**src/rtl/uart_tx_frame_ctrl_pkg.sv**
```systemverilog
// uart_tx_pkg: shared types and constants for the UART transmit frame controller.
//   tx_state_e         : frame FSM states
//   STOP_BITS          : stop-bit cycles per frame; 2 when UART_TX_STOP2_EN is
//                        defined, otherwise 1
//   DEFAULT_DATA_WIDTH : default data bits per frame (legal range 5..9)
package uart_tx_pkg;

  localparam int DEFAULT_DATA_WIDTH = 8;

`ifdef UART_TX_STOP2_EN
  localparam int STOP_BITS = 2;
`else
  localparam int STOP_BITS = 1;
`endif

  typedef enum logic [2:0] {
    IDLE,
    START,
    DATA,
    PARITY,
    STOP
  } tx_state_e;

endpackage

```
**src/rtl/uart_tx_frame_ctrl_if.sv**
```systemverilog
// uart_tx_frame_ctrl_if: byte request / serial line bundle for the UART
// transmit frame controller.
//   P_Data     : parallel byte to send
//   Data_Valid : send request (pulse or level)
//   Par_En     : insert parity bit in this frame
//   Par_bit    : parity value from the parity calculator
//   TX_OUT     : serial line, idle high
//   Busy       : frame in progress
// master = requester side, slave = frame controller side.
interface uart_tx_frame_ctrl_if
  import uart_tx_pkg::*;
#(
  parameter int DATA_WIDTH = DEFAULT_DATA_WIDTH
);

  logic [DATA_WIDTH-1:0] P_Data;
  logic                  Data_Valid;
  logic                  Par_En;
  logic                  Par_bit;
  logic                  TX_OUT;
  logic                  Busy;

  modport master (
    output P_Data, Data_Valid, Par_En, Par_bit,
    input  TX_OUT, Busy
  );

  modport slave (
    input  P_Data, Data_Valid, Par_En, Par_bit,
    output TX_OUT, Busy
  );

endinterface

```
**src/rtl/uart_tx_frame_ctrl_serializer.sv**
```systemverilog
// uart_tx_serializer: load/shift register and bit counter for the data phase.
//   CLK, RST : clock, async active-high reset
//   Load     : capture P_Data, clear counter
//   Ser_En   : data phase active; shift one bit and count per cycle
//   P_Data   : parallel byte
//   Ser_Data : bit the line must carry in the NEXT cycle
//   Ser_Done : last data bit on the line (counter at W-1 while Ser_En)
module uart_tx_serializer
  import uart_tx_pkg::*;
#(
  parameter int DATA_WIDTH = DEFAULT_DATA_WIDTH
) (
  input  logic                  CLK,
  input  logic                  RST,
  input  logic                  Load,
  input  logic                  Ser_En,
  input  logic [DATA_WIDTH-1:0] P_Data,
  output logic                  Ser_Data,
  output logic                  Ser_Done
);

  localparam int CNT_W = $clog2(DATA_WIDTH);
  localparam logic [CNT_W-1:0] CNT_LAST = CNT_W'(DATA_WIDTH - 1);

  logic [DATA_WIDTH-1:0] shift_q, shift_d;
  logic [CNT_W-1:0]      cnt_q, cnt_d;

  assign Ser_Done = Ser_En && (cnt_q == CNT_LAST);

  // TX_OUT is registered, so the top needs the upcoming bit: d0 before the
  // data phase, then the bit above the one currently on the line.
  assign Ser_Data = Ser_En ? shift_q[1] : shift_q[0];

  always_comb begin
    shift_d = shift_q;
    cnt_d   = cnt_q;
    if (Load) begin
      shift_d = P_Data;
      cnt_d   = '0;
    end else if (Ser_En) begin
      shift_d = shift_q >> 1;
      cnt_d   = Ser_Done ? '0 : cnt_q + 1'b1;
    end
  end

  always_ff @(posedge CLK or posedge RST) begin
    if (RST) begin
      shift_q <= '0;
      cnt_q   <= '0;
    end else begin
      shift_q <= shift_d;
      cnt_q   <= cnt_d;
    end
  end

endmodule

```
**src/rtl/uart_tx_frame_ctrl.sv**
```systemverilog
// uart_tx_frame_ctrl: UART transmit frame FSM and output register.
// Sends start / data (LSB first) / optional parity / stop on TX_OUT.
//   CLK, RST : clock, async active-high reset
//   bus      : uart_tx_frame_ctrl_if.slave (P_Data, Data_Valid, Par_En,
//              Par_bit in; TX_OUT, Busy out, both registered)
// Build option: UART_TX_STOP2_EN selects two stop bits instead of one.
//
// state  | meaning
// IDLE   | line high, waiting for Data_Valid
// START  | start bit (low), one cycle
// DATA   | DATA_WIDTH data bits, LSB first
// PARITY | parity bit captured from Par_bit at DATA exit
// STOP   | line high for STOP_BITS cycles
module uart_tx_frame_ctrl
  import uart_tx_pkg::*;
#(
  parameter int DATA_WIDTH = DEFAULT_DATA_WIDTH
) (
  input logic                   CLK,
  input logic                   RST,
  uart_tx_frame_ctrl_if.slave   bus
);

  tx_state_e state_q, state_d;
  logic      par_en_q, par_en_d;
  logic      stop_cnt_q, stop_cnt_d;
  logic      tx_q, tx_d;
  logic      busy_q, busy_d;
  logic      load, ser_en, ser_data, ser_done;

  assign load   = (state_q == IDLE) && bus.Data_Valid;
  assign ser_en = (state_q == DATA);

  uart_tx_serializer #(.DATA_WIDTH(DATA_WIDTH)) u_ser (
    .CLK      (CLK),
    .RST      (RST),
    .Load     (load),
    .Ser_En   (ser_en),
    .P_Data   (bus.P_Data),
    .Ser_Data (ser_data),
    .Ser_Done (ser_done)
  );

  always_ff @(posedge CLK or posedge RST) begin
    if (RST) begin
      state_q    <= IDLE;
      par_en_q   <= 1'b0;
      stop_cnt_q <= 1'b0;
      tx_q       <= 1'b1;
      busy_q     <= 1'b0;
    end else begin
      state_q    <= state_d;
      par_en_q   <= par_en_d;
      stop_cnt_q <= stop_cnt_d;
      tx_q       <= tx_d;
      busy_q     <= busy_d;
    end
  end

  always_comb begin
    state_d  = state_q;
    par_en_d = load ? bus.Par_En : par_en_q;
    unique case (state_q)
      IDLE:    if (bus.Data_Valid) state_d = START;
      START:   state_d = DATA;
      DATA:    if (ser_done) state_d = par_en_q ? PARITY : STOP;
      PARITY:  state_d = STOP;
      STOP:    if (stop_cnt_q == 1'(STOP_BITS - 1)) state_d = IDLE;
      default: state_d = IDLE;
    endcase
    stop_cnt_d = ((state_q == STOP) && (state_d == STOP)) ? stop_cnt_q + 1'b1 : 1'b0;
  end

  // Outputs are decoded from the next state so they change on the same edge
  // as the state they belong to.
  always_comb begin
    tx_d   = 1'b1;
    busy_d = (state_d != IDLE);
    unique case (state_d)
      IDLE:    tx_d = 1'b1;
      START:   tx_d = 1'b0;
      DATA:    tx_d = ser_data;
      PARITY:  tx_d = bus.Par_bit;
      STOP:    tx_d = 1'b1;
      default: tx_d = 1'b1;
    endcase
  end

  assign bus.TX_OUT = tx_q;
  assign bus.Busy   = busy_q;

endmodule

```
**src/flat_wrapper.sv**
```systemverilog
// flat-port wrapper written by rule: the top's interface ports become plain ports
module uart_tx_frame_ctrl_flat import uart_tx_pkg::*;
#(
  parameter int DATA_WIDTH = DEFAULT_DATA_WIDTH
)
  (CLK, RST, bus_P_Data, bus_Data_Valid, bus_Par_En, bus_Par_bit, bus_TX_OUT, bus_Busy);
  uart_tx_frame_ctrl_if #(.DATA_WIDTH(DATA_WIDTH)) bus_i ();
  input logic CLK;
  input logic RST;
  input wire logic [$bits(bus_i.P_Data)-1:0] bus_P_Data;
  input wire logic [$bits(bus_i.Data_Valid)-1:0] bus_Data_Valid;
  input wire logic [$bits(bus_i.Par_En)-1:0] bus_Par_En;
  input wire logic [$bits(bus_i.Par_bit)-1:0] bus_Par_bit;
  output wire logic [$bits(bus_i.TX_OUT)-1:0] bus_TX_OUT;
  output wire logic [$bits(bus_i.Busy)-1:0] bus_Busy;
  assign bus_i.P_Data = bus_P_Data;
  assign bus_i.Data_Valid = bus_Data_Valid;
  assign bus_i.Par_En = bus_Par_En;
  assign bus_i.Par_bit = bus_Par_bit;
  assign bus_TX_OUT = bus_i.TX_OUT;
  assign bus_Busy = bus_i.Busy;
  uart_tx_frame_ctrl #(.DATA_WIDTH(DATA_WIDTH)) u_core (.CLK(CLK), .RST(RST), .bus(bus_i));
endmodule
```
**config.mk**
```make
export PLATFORM = asap7
export DESIGN_NAME = uart_tx_frame_ctrl_flat
export DESIGN_NICKNAME = d
export VERILOG_FILES = /design/src/rtl/uart_tx_frame_ctrl_pkg.sv /design/src/rtl/uart_tx_frame_ctrl_if.sv /design/src/rtl/uart_tx_frame_ctrl_serializer.sv /design/src/rtl/uart_tx_frame_ctrl.sv /design/src/flat_wrapper.sv
export SDC_FILE = /design/constraint.sdc
export NUM_CORES = 1
export LEC_CHECK = 0
export ABC_CLOCK_PERIOD_IN_PS = 285
export BUFFER_PORTS_ARGS = -buffer_cell BUFx2_ASAP7_75t_R
export CORE_ASPECT_RATIO = 0.8
export CORE_MARGIN = 1.5
export CORE_UTILIZATION = 35
export CORNER = BC
export DETAILED_ROUTE_END_ITERATION = 12
export SETUP_SLACK_MARGIN = 15.0
export SLEW_MARGIN = 20
export SYNTH_ARGS = -nofsm -noshare
export SYNTH_HDL_FRONTEND = slang
export SYNTH_HIERARCHICAL = 1
export SYNTH_MINIMUM_KEEP_SIZE = 0
export SYNTH_SLANG_ARGS = --single-unit
```
**constraint.sdc**
```tcl
# times in ps, capacitances in fF
create_clock -name CLK -period 285 [get_ports CLK]
set_clock_uncertainty 20 [all_clocks]
set_input_delay 0 -clock CLK [delete_from_list [all_inputs] [get_ports CLK]]
set_output_delay 0 -clock CLK [all_outputs]
set_load 2 [all_outputs]
```
* After elaboration in Yosys (flattened, before gate mapping)
Cells that the tools add are included.
** Cells by class
- $add $sub $neg :: 2
- Equality and inequality tests :: 9
- Mux-type cells :: 13
- Reductions and logical operators :: 6
** Operator list (count)
- $mux 3 :: 7
- $mux 8 :: 2
- $pmux 3 s5 :: 1
- $eq 3x2->1 const B :: 4
- $eq 3x3->1 const B :: 3
- $eq 3x1->1 const B :: 2
- $add 3x1->3 const B :: 1
- $logic_and 1x1->1 :: 3
- $logic_not 3->1 :: 1
- $pmux 1 s3 :: 1
- $reduce_bool 3->1 :: 1
- $mux 1 :: 2
- $reduce_bool 2->1 :: 1
- $add 1x1->1 const B :: 1
** Word-level totals
- Bits in registers :: 18
- Output and inout bits :: 2
- Word-level logic and storage cells :: 37

* Depth between registers and ports, before layout
Gate-level depths: netlist of the first run.
- Depth in word-level cells :: 7
- Depth in mapped cells :: 9
- Depth with buffers taken out :: 7

* By module
Netlist of the first run, hierarchy kept.
** Modules (own cells, without submodules)
- uart_tx_serializer :: times used 1, cells an instance 58, area each 8.617 um2, seq. area each 4.170 um2
- uart_tx_frame_ctrl :: times used 1, cells an instance 35, area each 4.753 um2, seq. area each 2.274 um2

* Worst setup path before layout of the first run
No wires, ideal clock.
- Kind :: reg-to-reg
- Start :: register u_core.state_q[0]
- End :: register u_core.tx_q, in the netlist u_core/bus.TX_OUT
- Data arrival time :: 197.0 ps
- Data required time :: 249.9 ps
- Setup slack :: 52.9 ps
- Cell stages (with the launch flop) :: 10
- Period minus slack after synthesis :: 232.1 ps
- Path through :: DFFASRHQNx1 NAND2x2 NOR2x1 BUFx6f BUFx12f AND3x1 INVx1 OR5x1 OA31x2 OAI21x1
** On the way
- Word-level cells in the longest chain between the ends :: 6
- Elaborated cells on any way between the ends :: 15
- Those cells by class :: eq/ne (7); mux (6); reduce/logical (2)
** RTL lines
- start: declaration :: line uart_tx_frame_ctrl.sv:24 : tx_state_e state_q, state_d;
- start signal: assignment :: line uart_tx_frame_ctrl.sv:52 : state_q <= state_d;
- $eq 3x2->1 (*) :: line uart_tx_frame_ctrl.sv:32 : assign ser_en = (state_q == DATA);
- named net u_core.ser_en :: line uart_tx_frame_ctrl.sv:29 : logic load, ser_en, ser_data, ser_done;
- $logic_and 1x1->1 (*) :: line uart_tx_frame_ctrl_serializer.sv:28 : assign Ser_Done = Ser_En && (cnt_q == CNT_LAST);
- named net u_core.ser_done :: line uart_tx_frame_ctrl.sv:29
- $mux 3 (*) :: line uart_tx_frame_ctrl.sv:66 : DATA: if (ser_done) state_d = par_en_q ? PARITY : STOP;
- $pmux 3 s5 (*) :: line uart_tx_frame_ctrl.sv:63 : unique case (state_q)
- $eq 3x2->1 or $eq 3x1->1 (tied branches) :: line uart_tx_frame_ctrl.sv:79 : unique case (state_d)
- $pmux 1 s3 (*) :: line uart_tx_frame_ctrl.sv:79
- named net u_core.tx_d :: line uart_tx_frame_ctrl.sv:27 : logic tx_q, tx_d;
- end signal: assignment :: line uart_tx_frame_ctrl.sv:55 : tx_q <= tx_d;
- end: declaration :: line uart_tx_frame_ctrl.sv:27
The timed path passes the listed nets; every way through them passes the cells marked *.
A chain may end at the register's enable or synchronous reset.

* Worst setup path in the final report of the first run
- Start :: register u_core.state_q[1]
- End :: register u_core.u_ser.shift_q[6]
** On the way
- Word-level cells in the longest chain between the ends :: 3
- Elaborated cells on any way between the ends :: 5
- Those cells by class :: eq/ne (1); mux (1); reduce/logical (3)
** RTL lines
- $logic_not 3->1 (*) :: line uart_tx_frame_ctrl.sv:31 : assign load = (state_q == IDLE) && bus.Data_Valid;
- $logic_and 1x1->1 (*) :: line uart_tx_frame_ctrl.sv:31
- named net u_core.load :: line uart_tx_frame_ctrl.sv:29
- $mux 8 or $reduce_bool 2->1 (tied branches)
- end signal: assignment :: line uart_tx_frame_ctrl_serializer.sv:51 : shift_q <= shift_d;
- end: declaration :: line uart_tx_frame_ctrl_serializer.sv:25 : logic [DATA_WIDTH-1:0] shift_q, shift_d;
Marked as above.

==> results of run 1 <==
-- metrics by stage --
step	cell area [um^2]	hold slack [ps]	power, mW
floorplan	14.0	-22.4	0.419
global placement	15.8	-9.86	0.425
detailed placement	15.8	-10.1	0.429
CTS	19.6	2.16	0.540
global route	19.6	3.02	0.559
finish	19.6	3.57	0.539
-- flip-flops by register name, summed over array words and instances (netlist names) --
signal                cells
u_core/bus.Busy           1
u_core/bus.TX_OUT         1
u_core/par_en_q           1
u_core/state_q            3
u_core/u_ser/cnt_q        3
u_core/u_ser/shift_q      8
-- final cells by class --
type / count / area (um^2) / area share
Sequential cell: 17 / 6.44 / 0.330
Tie cell: 17 / 0.744 / 0.0380
Clock buffer: 4 / 0.452 / 0.0231
Timing Repair Buffer: 60 / 4.39 / 0.224
Tap cell: 40 / 1.17 / 0.0597
Multi-Input combinational cell: 52 / 5.53 / 0.283
Inverter: 19 / 0.831 / 0.0425
-- how the worst min path moves through the flow --
| stage | start | to | slack [ps] | cells past startpoint |
|---|---|---|---|---|
| after floorplan | RST | u_core/bus.Busy$_DFF_PP0_ | -22 | 1 |
| after global placement | RST | u_core/state_q[1]$_DFF_PP0_ | -10 | 2 |
| after detailed placement | RST | u_core/state_q[1]$_DFF_PP0_ | -10 | 2 |
| after CTS | bus_P_Data[3] | u_core/u_ser/shift_q[3]$_DFFE_PP0P_ | 2 | 6 |
| after global routing | bus_P_Data[0] | u_core/u_ser/shift_q[0]$_DFFE_PP0P_ | 3 | 6 |
| final | bus_P_Data[1] | u_core/u_ser/shift_q[1]$_DFFE_PP0P_ | 4 | 6 |
-- layout by cell type (no fill, tap or decap), types with 3 or more instances in the layout --
master | synthesis | final
AND2x2 | 4 | 4
AND3x1 | 4 | 4
AO21x1 | 6 | 6
AOI21x1 | 3 | 3
BUFx2 | 1 | 62
DFFASRHQNx1 | 17 | 17
INVx1 | 19 | 19
NAND2x1 | 8 | 8
NOR2x1 | 3 | 3
OA211x2 | 6 | 6
OR3x1 | 4 | 4
TIEHIx1 | 2 | 17
-- synthesized netlist by cell type, types with 2 or more instances --
cell type / n
TIEHIx1: 2
NAND2x2: 2
AOI21x1: 3
AND2x2: 4
OR3x1: 4
AND3x1: 4
OA211x2: 6
DFFASRHQNx1: 17
INVx1: 19
NOR2x1: 3
AO21x1: 6
NAND2x1: 8
OAI21x1: 2
-- logic make-up (layout without fill, tap and decap cells) --
family                    count (synthesis)  after routing  synth area share
buffers and inverters                    22             83            0.0981
xor gates and xnor gates                  1              1            0.0120
AOI/OAI and AO/OA                        22             22             0.194
and+or+nand+nor                          29             29             0.207
DFF                                      17             17             0.482
other                                     2             17           0.00654
-- routing by layer --
layer | up-vias | global-route usage | part of all wire
M7 | - | 0 | 0
M6 | 0 | 0 | 0
M5 | 0 | 0.0241 | 0.081
M4 | 17 | 0.0143 | 0.085
M3 | 54 | 0.0684 | 0.42
M2 | 569 | 0.0901 | 0.41
M1 | 433 | - | -
-- where the power goes --
| group | internal (mW) | switching [mW] |
|---|---|---|
| Combinational | 0.157 | 0.120 |
| Sequential | 0.152 | 0.0423 |
| Clock | 0.0378 | 0.0292 |
| Total | 0.347 | 0.192 |
-- critical path: stages, from the launching register on --
cell,delay (ps)
DFFASRHQNx1,59
NAND2x1,28
NOR2x2,26
INVx1,30
OA211x2,23
AO21x1,11
BUFx2,13
==> impl_metrics.tcl, run 1 <==
set metrics [dict create \
    syn_area_um2 13.4 \
    grt_pass1_wl_um 422 \
    drc 0 \
    setup_ws_ps 59.9 \
    drt_iter0_markers 9 \
    fmax_mhz 4440 \
    wl_m2_um 100 \
    die_area_um2 84.5 \
    hpwl_um 176 \
    path_class "flop to flop" \
    end_kind "flop" \
    worst_pin_slew_ps 66.5 \
    tritoncts "done" \
    synth_cells 93 \
    r2r-end "u_core/u_ser/shift_q[6]$_DFFE_PP0P_" \
    synth_top_flop_cell "DFFASRHQNx1" \
    synth_top_area_frac 0.482 \
    numCtsBuffers 3 \
    setup_viol 0 \
    nNetsFinal 183 \
    fp.dieH_um 8.53 \
    ys_ff_latch 17 \
    arrival_ps 227 \
    drt_first_pass_iters 3 \
    drt.antenna.violating_nets 0 \
    vdd_ir_drop_max_mv 5.74 \
    routedWlPerCell_um 1.18 \
    grt_max_degree 17 \
    drive_above_1_share 0.497 \
    diodes 0 \
    slew-limit-headroom 0.792 \
    worstRegToRegCells 6 \
    dr_wl_m4_um 21 \
    num_vias 1073 \
    dp_slack_ps 71.8 \
    tns_ps 0 \
    status "finished, final reports clean" \
    cts_max_level 1 \
    design.core.area_um2 37.0 \
    path_clk_slew_ps 23 \
    ys_types 26 \
    clock_path_buffers 2 \
    synth.area.top_cells "DFFASRHQNx1 (48%), INVx1 (6.2%), NAND2x1 (5.2%), OA211x2 (5.2%), AO21x1 (3.9%)" \
    clkLatencyLatePin_ps 33 \
    yosys.area.top_type "DFFASRHQNx1" \
    rrSetupSlack_ps 60 \
    startpoint_type "flop" \
    critPathRequiredTime_ps 287 \
    fill_cells 195 \
    synth-seq-area-share 0.482 \
    rsz0062_at_grt "no" \
    cts_resized 0 \
    cap_violations 0 \
    hold_viol 0 \
    fin_util 0.528 \
    rows 20 \
    crit_start "u_core/state_q[1]$_DFF_PP0_" \
    period_share 0.790 \
    endpoint "u_core/u_ser/shift_q[6]$_DFFE_PP0P_" \
    grt-ovfl-total 0 \
    wl_m3_um 104 \
    min_period_ps 225 \
    start_util 0.361 \
    port_buffers 14 \
    drt_wl_total_um 246 \
    gp_congestion 0.481 \
    power.density_nw_per_um2 27500 \
    yosysWarningCount 34 \
    track_usage 0.0397 \
    root_buffer "BUFx2" \
    hold_buffers 45 \
    async_flop_share 1.00 \
    dpl.cell_count 160 \
    finalNonFillerCells 209 \
    p_leak_nw 9.05 \
    drv_slew 0 \
    pin_count 15 \
    hold_path_class "primary input to flop" \
    die_w_um 9.91 \
    clock_sinks 17 \
    syn2layout_area_growth_pct 46.2 \
    r2r-start "u_core/state_q[1]$_DFF_PP0_" \
    avgSynthCellArea_um2 0.144 \
    crit_fanout 13 \
    vias_per_cell 5.13 \
    grt_pass1_vias 1022 \
    postCtsSetupBuffers 0 \
]
(Power assumes the default switching activity.)
==> inputs of run 2 (changes only) <==
--- a/config.mk
+++ b/config.mk
@@ -5,7 +5,8 @@
 export SDC_FILE = /design/constraint.sdc
 export NUM_CORES = 1
 export LEC_CHECK = 0
-export ABC_CLOCK_PERIOD_IN_PS = 285
+export ABC_AREA = 1
+export ABC_CLOCK_PERIOD_IN_PS = 195
 export BUFFER_PORTS_ARGS = -buffer_cell BUFx2_ASAP7_75t_R
 export CORE_ASPECT_RATIO = 0.8
 export CORE_MARGIN = 1.5
==> constraint.sdc (replaced) <==
# times in ps, capacitances in fF
create_clock -name CLK -period 195 [get_ports CLK]
set_clock_uncertainty 20 [all_clocks]
set_input_delay 0 -clock CLK [delete_from_list [all_inputs] [get_ports CLK]]
set_output_delay 0 -clock CLK [all_outputs]
set_load 2 [all_outputs]
==> impl_metrics.tcl, run 2 <==
set metrics [dict create \
    cap_violations 0 \
    crit_fanout 6 \
    fp.dieH_um 8.66 \
    p_seq_frac 0.282 \
    drt_iter0_markers 4 \
    yosysWarningCount 34 \
    p_leak_nw 12.2 \
    largest_register_ffs 8 \
    synth_common_cells "DFFASRHQNx1 (17), INVx1 (17), NOR2x1 (13)" \
    drv_slew 0 \
    pin_count 15 \
    gp_congestion 0.483 \
    drc 0 \
    startpoint_type "flop" \
    die_w_um 10.1 \
    vdd_ir_drop_max_mv 10.3 \
    top_register "u_core/u_ser/shift_q" \
    start_util 0.370 \
    cts_max_level 1 \
    ys_ff_latch 17 \
    async_flop_share 1.00 \
    power.density_nw_per_um2 40900 \
    drt.antenna.violating_nets 0 \
    slew-limit-headroom 0.787 \
    rrSetupSlack_ps 7 \
    hold_path_class "primary input to flop" \
    grt-ovfl-total 0 \
    critPathRequiredTime_ps 196 \
    endpoint "u_core/u_ser/shift_q[1]$_DFFE_PP0P_" \
    ys_types 20 \
    finalPower_uw 919 \
    yosys.area.top_type "DFFASRHQNx1" \
    rows 20 \
    cp_slowest_cell "DFFASRHQNx1" \
    r2r-start "u_core/state_q[2]$_DFF_PP0_" \
    die_area_um2 87.3 \
    wl_m2_um 105 \
    drt_first_pass_iters 2 \
    grt_pass1_vias 1145 \
    worst_pin_slew_ps 68.3 \
    port_buffers 14 \
    synth_cells 102 \
    clkPwrFrac 0.107 \
    design.core.area_um2 37.9 \
    tns_ps 0 \
    synth-seq-area-share 0.459 \
    tritoncts "done" \
    dr_wl_m4_um 17 \
    drive_above_1_share 0.521 \
    clock_path_buffers 2 \
    wl_m3_um 134 \
    syn2layout_area_growth_pct 60.2 \
    crit_start "u_core/state_q[2]$_DFF_PP0_" \
    clock_sinks 17 \
    track_usage 0.0420 \
    hpwl_um 183 \
    p_int_uw 542 \
    clkLatencyLatePin_ps 33 \
    path_cells "BUFx6f, AND2x4, NAND2x2, INVx4, NOR2x2, INVx5, NOR2x1, AO21x2" \
    fmax_mhz 5320 \
    numCtsBuffers 3 \
    drt_wl_total_um 271 \
    avgSynthCellArea_um2 0.138 \
    nNetsFinal 206 \
    r2r-end "u_core/u_ser/shift_q[1]$_DFFE_PP0P_" \
    largestRegisters "u_core/u_ser/shift_q: 8 flops, u_core/state_q: 3 flops, u_core/u_ser/cnt_q: 3 flops" \
    period_share 0.963 \
    synth_top_area_frac 0.459 \
    status "finished, final reports clean" \
    hold_viol 0 \
    end_kind "flop" \
    routedWlPerCell_um 1.17 \
    layout_commonest_cell "BUFx2" \
    min_period_ps 188 \
    netSwitchingPower_uw 377 \
    diodes 0 \
    path_class "flop to flop" \
    rsz0062_at_grt "yes" \
    pwr-share-comb 0.611 \
    path_clk_slew_ps 22 \
    worstRegToRegCells 8 \
    setup_viol 0 \
    arrival_ps 189 \
    synth.area.top_cells "DFFASRHQNx1 (46%), NOR2x1 (8.1%), NAND2x1 (7.5%), OAI21x1 (7.5%), INVx1 (5.3%)" \
    num_vias 1155 \
    syn_area_um2 14.0 \
    p_sw_frac 0.410 \
    cpPeakStageDelay_ps 52 \
    final_cell_mix "BUFx2 (58), DFFASRHQNx1 (17), TIEHIx1 (17)" \
    synth_top_flop_cell "DFFASRHQNx1" \
    grt_max_degree 12 \
    root_buffer "BUFx2" \
    vias_per_cell 4.98 \
    grt_pass1_wl_um 475 \
]
==> run 2: stage by stage <==
step	instance area [um^2]	hold slack (ps)	std cells	util	worst slack, ps
after global routing	22.5	3.87	232	0.593	1.24
after global placement	17.6	-10.1	177	0.463	1.79
after CTS	22.0	2.73	230	0.581	7.65
after detailed placement	17.6	-10.2	177	0.463	-1.84
final	22.5	3.97	232	0.593	7.18
after floorplan	14.8	-22.4	117	-	-10.1
==> run 2: layer usage <==
metal | vias up | global-route usage | share of wire
M1 | 472 | - | -
M2 | 625 | 0.0959 | 0.39
M3 | 45 | 0.0791 | 0.49
M4 | 13 | 0.00803 | 0.063
M5 | 0 | 0.0228 | 0.055
M6 | 0 | 0 | 0
M7 | - | 0 | 0
==> run 2: worst min path at each step <==
stage	startpoint	endpoint	slack (ps)	cells after the start
floorplan	RST	u_core/bus.Busy$_DFF_PP0_	-22	1
global placement	RST	u_core/bus.Busy$_DFF_PP0_	-10	2
detailed placement	RST	u_core/bus.Busy$_DFF_PP0_	-10	2
CTS	bus_P_Data[5]	u_core/u_ser/shift_q[5]$_DFFE_PP0P_	3	7
global route	bus_P_Data[5]	u_core/u_ser/shift_q[5]$_DFFE_PP0P_	4	7
finish	bus_P_Data[0]	u_core/u_ser/shift_q[0]$_DFFE_PP0P_	4	7
==> run 2: repair_timing <==
item,CTS,global route
pin swaps,7,5
hold buffers,41,0
setup buffers,7,2
endpoints found under the setup margin,13,13
hold endpoints to repair,30,0
gates cloned,1,0
gates resized for setup,7,7
==> run 2: layout make-up <==
class                           count  area (um^2)
Inverter                           21         1.15
Timing Repair inverter              1       0.0729
Sequential cell                    17         6.44
Multi-Input combinational cell     60         6.42
Tap cell                           40         1.17
Tie cell                           17        0.744
Timing Repair Buffer               72         6.02
Fill cell                         201         15.4
Clock buffer                        4        0.452
==> run 2: cell families after synthesis <==
| group | share of synthesized area |
|---|---|
| and+or+nand+nor | 0.248 |
| AOI/OAI and AO/OA | 0.192 |
| buffers and inverters | 0.0936 |
| DFF | 0.459 |
| other | 0.00624 |
==> run 2: critical path, delay by kind of cell, from the launching register on <==
kind / cells / cell delay, ps
flip-flops: 1 / 52
AND/OR/NAND/NOR: 4 / 48
buffers and inverters: 3 / 40
AO/OA/AOI/OAI: 1 / 12
==> run 2: power groups by stage <==
stage / registers (mW) / logic, mW / clock network, mW
after global routing: 0.263 / 0.585 / 0.104
after floorplan: 0.264 / 0.383 / 0
after detailed placement: 0.264 / 0.458 / 0
after CTS: 0.260 / 0.536 / 0.101
after global placement: 0.263 / 0.454 / 0
final: 0.259 / 0.561 / 0.0986
==> inputs of run 3 (changes only) <==
--- a/config.mk
+++ b/config.mk
@@ -10,7 +10,7 @@
 export BUFFER_PORTS_ARGS = -buffer_cell BUFx2_ASAP7_75t_R
 export CORE_ASPECT_RATIO = 0.8
 export CORE_MARGIN = 1.5
-export CORE_UTILIZATION = 35
+export CORE_UTILIZATION = 29
 export CORNER = BC
 export DETAILED_ROUTE_END_ITERATION = 12
 export SETUP_SLACK_MARGIN = 15.0
==> impl_metrics.tcl, run 3 (synthesis gave the netlist of run 2 again) <==
set metrics [dict create \
    cap_violations 0 \
    clock_path_buffers 2 \
    drive_above_1_share 0.523 \
    r2r-start "u_core/state_q[0]$_DFF_PP0_" \
    setup_viol 0 \
    hold_path.startpoint "bus_Data_Valid" \
    num_vias 1169 \
    grt_pass1_wl_um 454 \
    vias_per_cell 4.93 \
    fmax_mhz 5320 \
    largest_register_ffs 8 \
    rrSetupSlack_ps 7 \
    period_share 0.963 \
    grt_util_m4 0.00416 \
    tritoncts "done" \
    root_buffer "BUFx2" \
    slew-limit-headroom 0.782 \
    p_leak_nw 11.6 \
    top_register "u_core/u_ser/shift_q" \
    layout_commonest_cell "BUFx2" \
    path_clk_slew_ps 22 \
    port_buffers 14 \
    arrival_ps 188 \
    use_m2 0.0747 \
    crit_fanout 5 \
    hold_depth 6 \
    final_cell_mix "BUFx2 (58), DFFASRHQNx1 (17), TIEHIx1 (17)" \
    drc 0 \
    drt_iter0_markers 14 \
    r2r-end "u_core/u_ser/shift_q[4]$_DFFE_PP0P_" \
    hold_path_class "primary input to flop" \
    drt_first_pass_iters 2 \
    hold_viol 0 \
    routedWlPerCell_um 1.16 \
    drt_wl_total_um 275 \
    rows 22 \
    cts_max_level 1 \
    track_usage 0.0354 \
    syn2layout_area_growth_pct 58.6 \
    gp_congestion 0.510 \
    clock_sinks 17 \
    design.core.area_um2 45.9 \
    min_period_ps 188 \
    fin_area_um2 22.2 \
    path_class "flop to flop" \
    startpoint_type "flop" \
    critPathRequiredTime_ps 195 \
    largestRegisters "u_core/u_ser/shift_q: 8 flops, u_core/state_q: 3 flops, u_core/u_ser/cnt_q: 3 flops" \
    m3_usage 0.0700 \
    nNetsFinal 207 \
    hpwl_um 189 \
    placed_area_um2 17.8 \
    status "finished, final reports clean" \
    grt_max_degree 12 \
    pin_count 15 \
    drv_slew 0 \
    start_util 0.306 \
    clkLatencyLatePin_ps 33 \
    end_kind "flop" \
    power.density_nw_per_um2 41100 \
    worstRegToRegCells 8 \
    fp.dieH_um 9.22 \
    grt_pass1_vias 1078 \
    numCtsBuffers 3 \
    vdd_ir_drop_max_mv 10.3 \
    finalNonFillerCells 237 \
    drt.antenna.violating_nets 0 \
    die_w_um 10.8 \
    rsz0062_at_grt "yes" \
    diodes 0 \
    grt-ovfl-total 0 \
    gr-max-usage-layer "M2" \
    worst_pin_slew_ps 69.6 \
    fin_util 0.485 \
    hold_end "u_core/state_q[0]$_DFF_PP0_" \
    die_area_um2 99.3 \
    dpl.cell_count 184 \
]
==> run 3: cell types whose count changed in the layout (fill, tap and decap cells not counted), sizes merged <==
cell / change
BUF: +1
==> run 3: metrics by stage <==
stage | power, mW | TNS [ps] | hold WS (ps) | worst slack [ps]
floorplan | 0.647 | -10.1 | -22.4 | -10.1
global placement | 0.727 | 0 | -10.0 | 2.15
detailed placement | 0.732 | -1.94 | -10.2 | -1.44
CTS | 0.884 | 0 | 0.124 | 8.28
global route | 0.945 | 0 | 3.74 | 0.781
finish | 0.914 | 0 | 2.01 | 7.18
==> run 3: worst max-delay path by stage <==
stage | cells past startpoint | endpoint | startpoint | slack (ps)
finish | 8 | u_core/u_ser/shift_q[4]$_DFFE_PP0P_ | u_core/state_q[0]$_DFF_PP0_ | 7
detailed placement | 8 | u_core/u_ser/shift_q[2]$_DFFE_PP0P_ | u_core/state_q[1]$_DFF_PP0_ | -1
global route | 10 | u_core/bus.TX_OUT$_DFF_PP1_ | u_core/state_q[1]$_DFF_PP0_ | 0.8
global placement | 10 | u_core/bus.TX_OUT$_DFF_PP1_ | u_core/state_q[1]$_DFF_PP0_ | 2
floorplan | 11 | u_core/bus.TX_OUT$_DFF_PP1_ | u_core/state_q[1]$_DFF_PP0_ | -10
CTS | 10 | u_core/bus.TX_OUT$_DFF_PP1_ | u_core/state_q[1]$_DFF_PP0_ | 8
==> run 3: timing repair <==
action,4_1_cts,5_1_grt
endpoints found under the setup margin,13,13
gates resized for setup,9,8
gates cloned,1,0
pin swaps,6,1
setup buffers,6,2
hold buffers,40,0
endpoints found under the hold margin,28,0
==> run 3: final cells by class <==
| type | count | area, um^2 |
|---|---|---|
| fillers | 256 | 23.6 |
| flip-flops and latches | 17 | 6.44 |
| multi-input cells | 60 | 6.37 |
| repair buffers | 73 | 5.89 |
| well taps | 44 | 1.28 |
| inverters | 21 | 1.15 |
| tie cells | 17 | 0.744 |
| clock buffers | 4 | 0.292 |
| repair inverters | 1 | 0.0729 |
==> run 3: per-layer routing <==
metal	wire [um]	part of all wire	vias up
M1	-	-	474
M2	103	0.37	637
M3	141	0.51	44
M4	12	0.044	14
M5	18	0.065	0
M6	0	0	0
M7	0	0	-
==> run 3: report_power, final <==
part	switching, mW	leakage (nW)	internal (mW)
sequential	0.0455	1.93	0.213
combinational	0.297	9.52	0.290
clock	0.0410	0.174	0.0274
==> run 3: worst max-delay path, cell delays in order (launching register included) <==
cell and delay (ps):
DFFASRHQNx1 51, BUFx3 19, AND2x4 14, NAND2x2 10, INVx4 11, NOR2x2 17, INVx5 11, NOR2x1 8
AO21x2 12
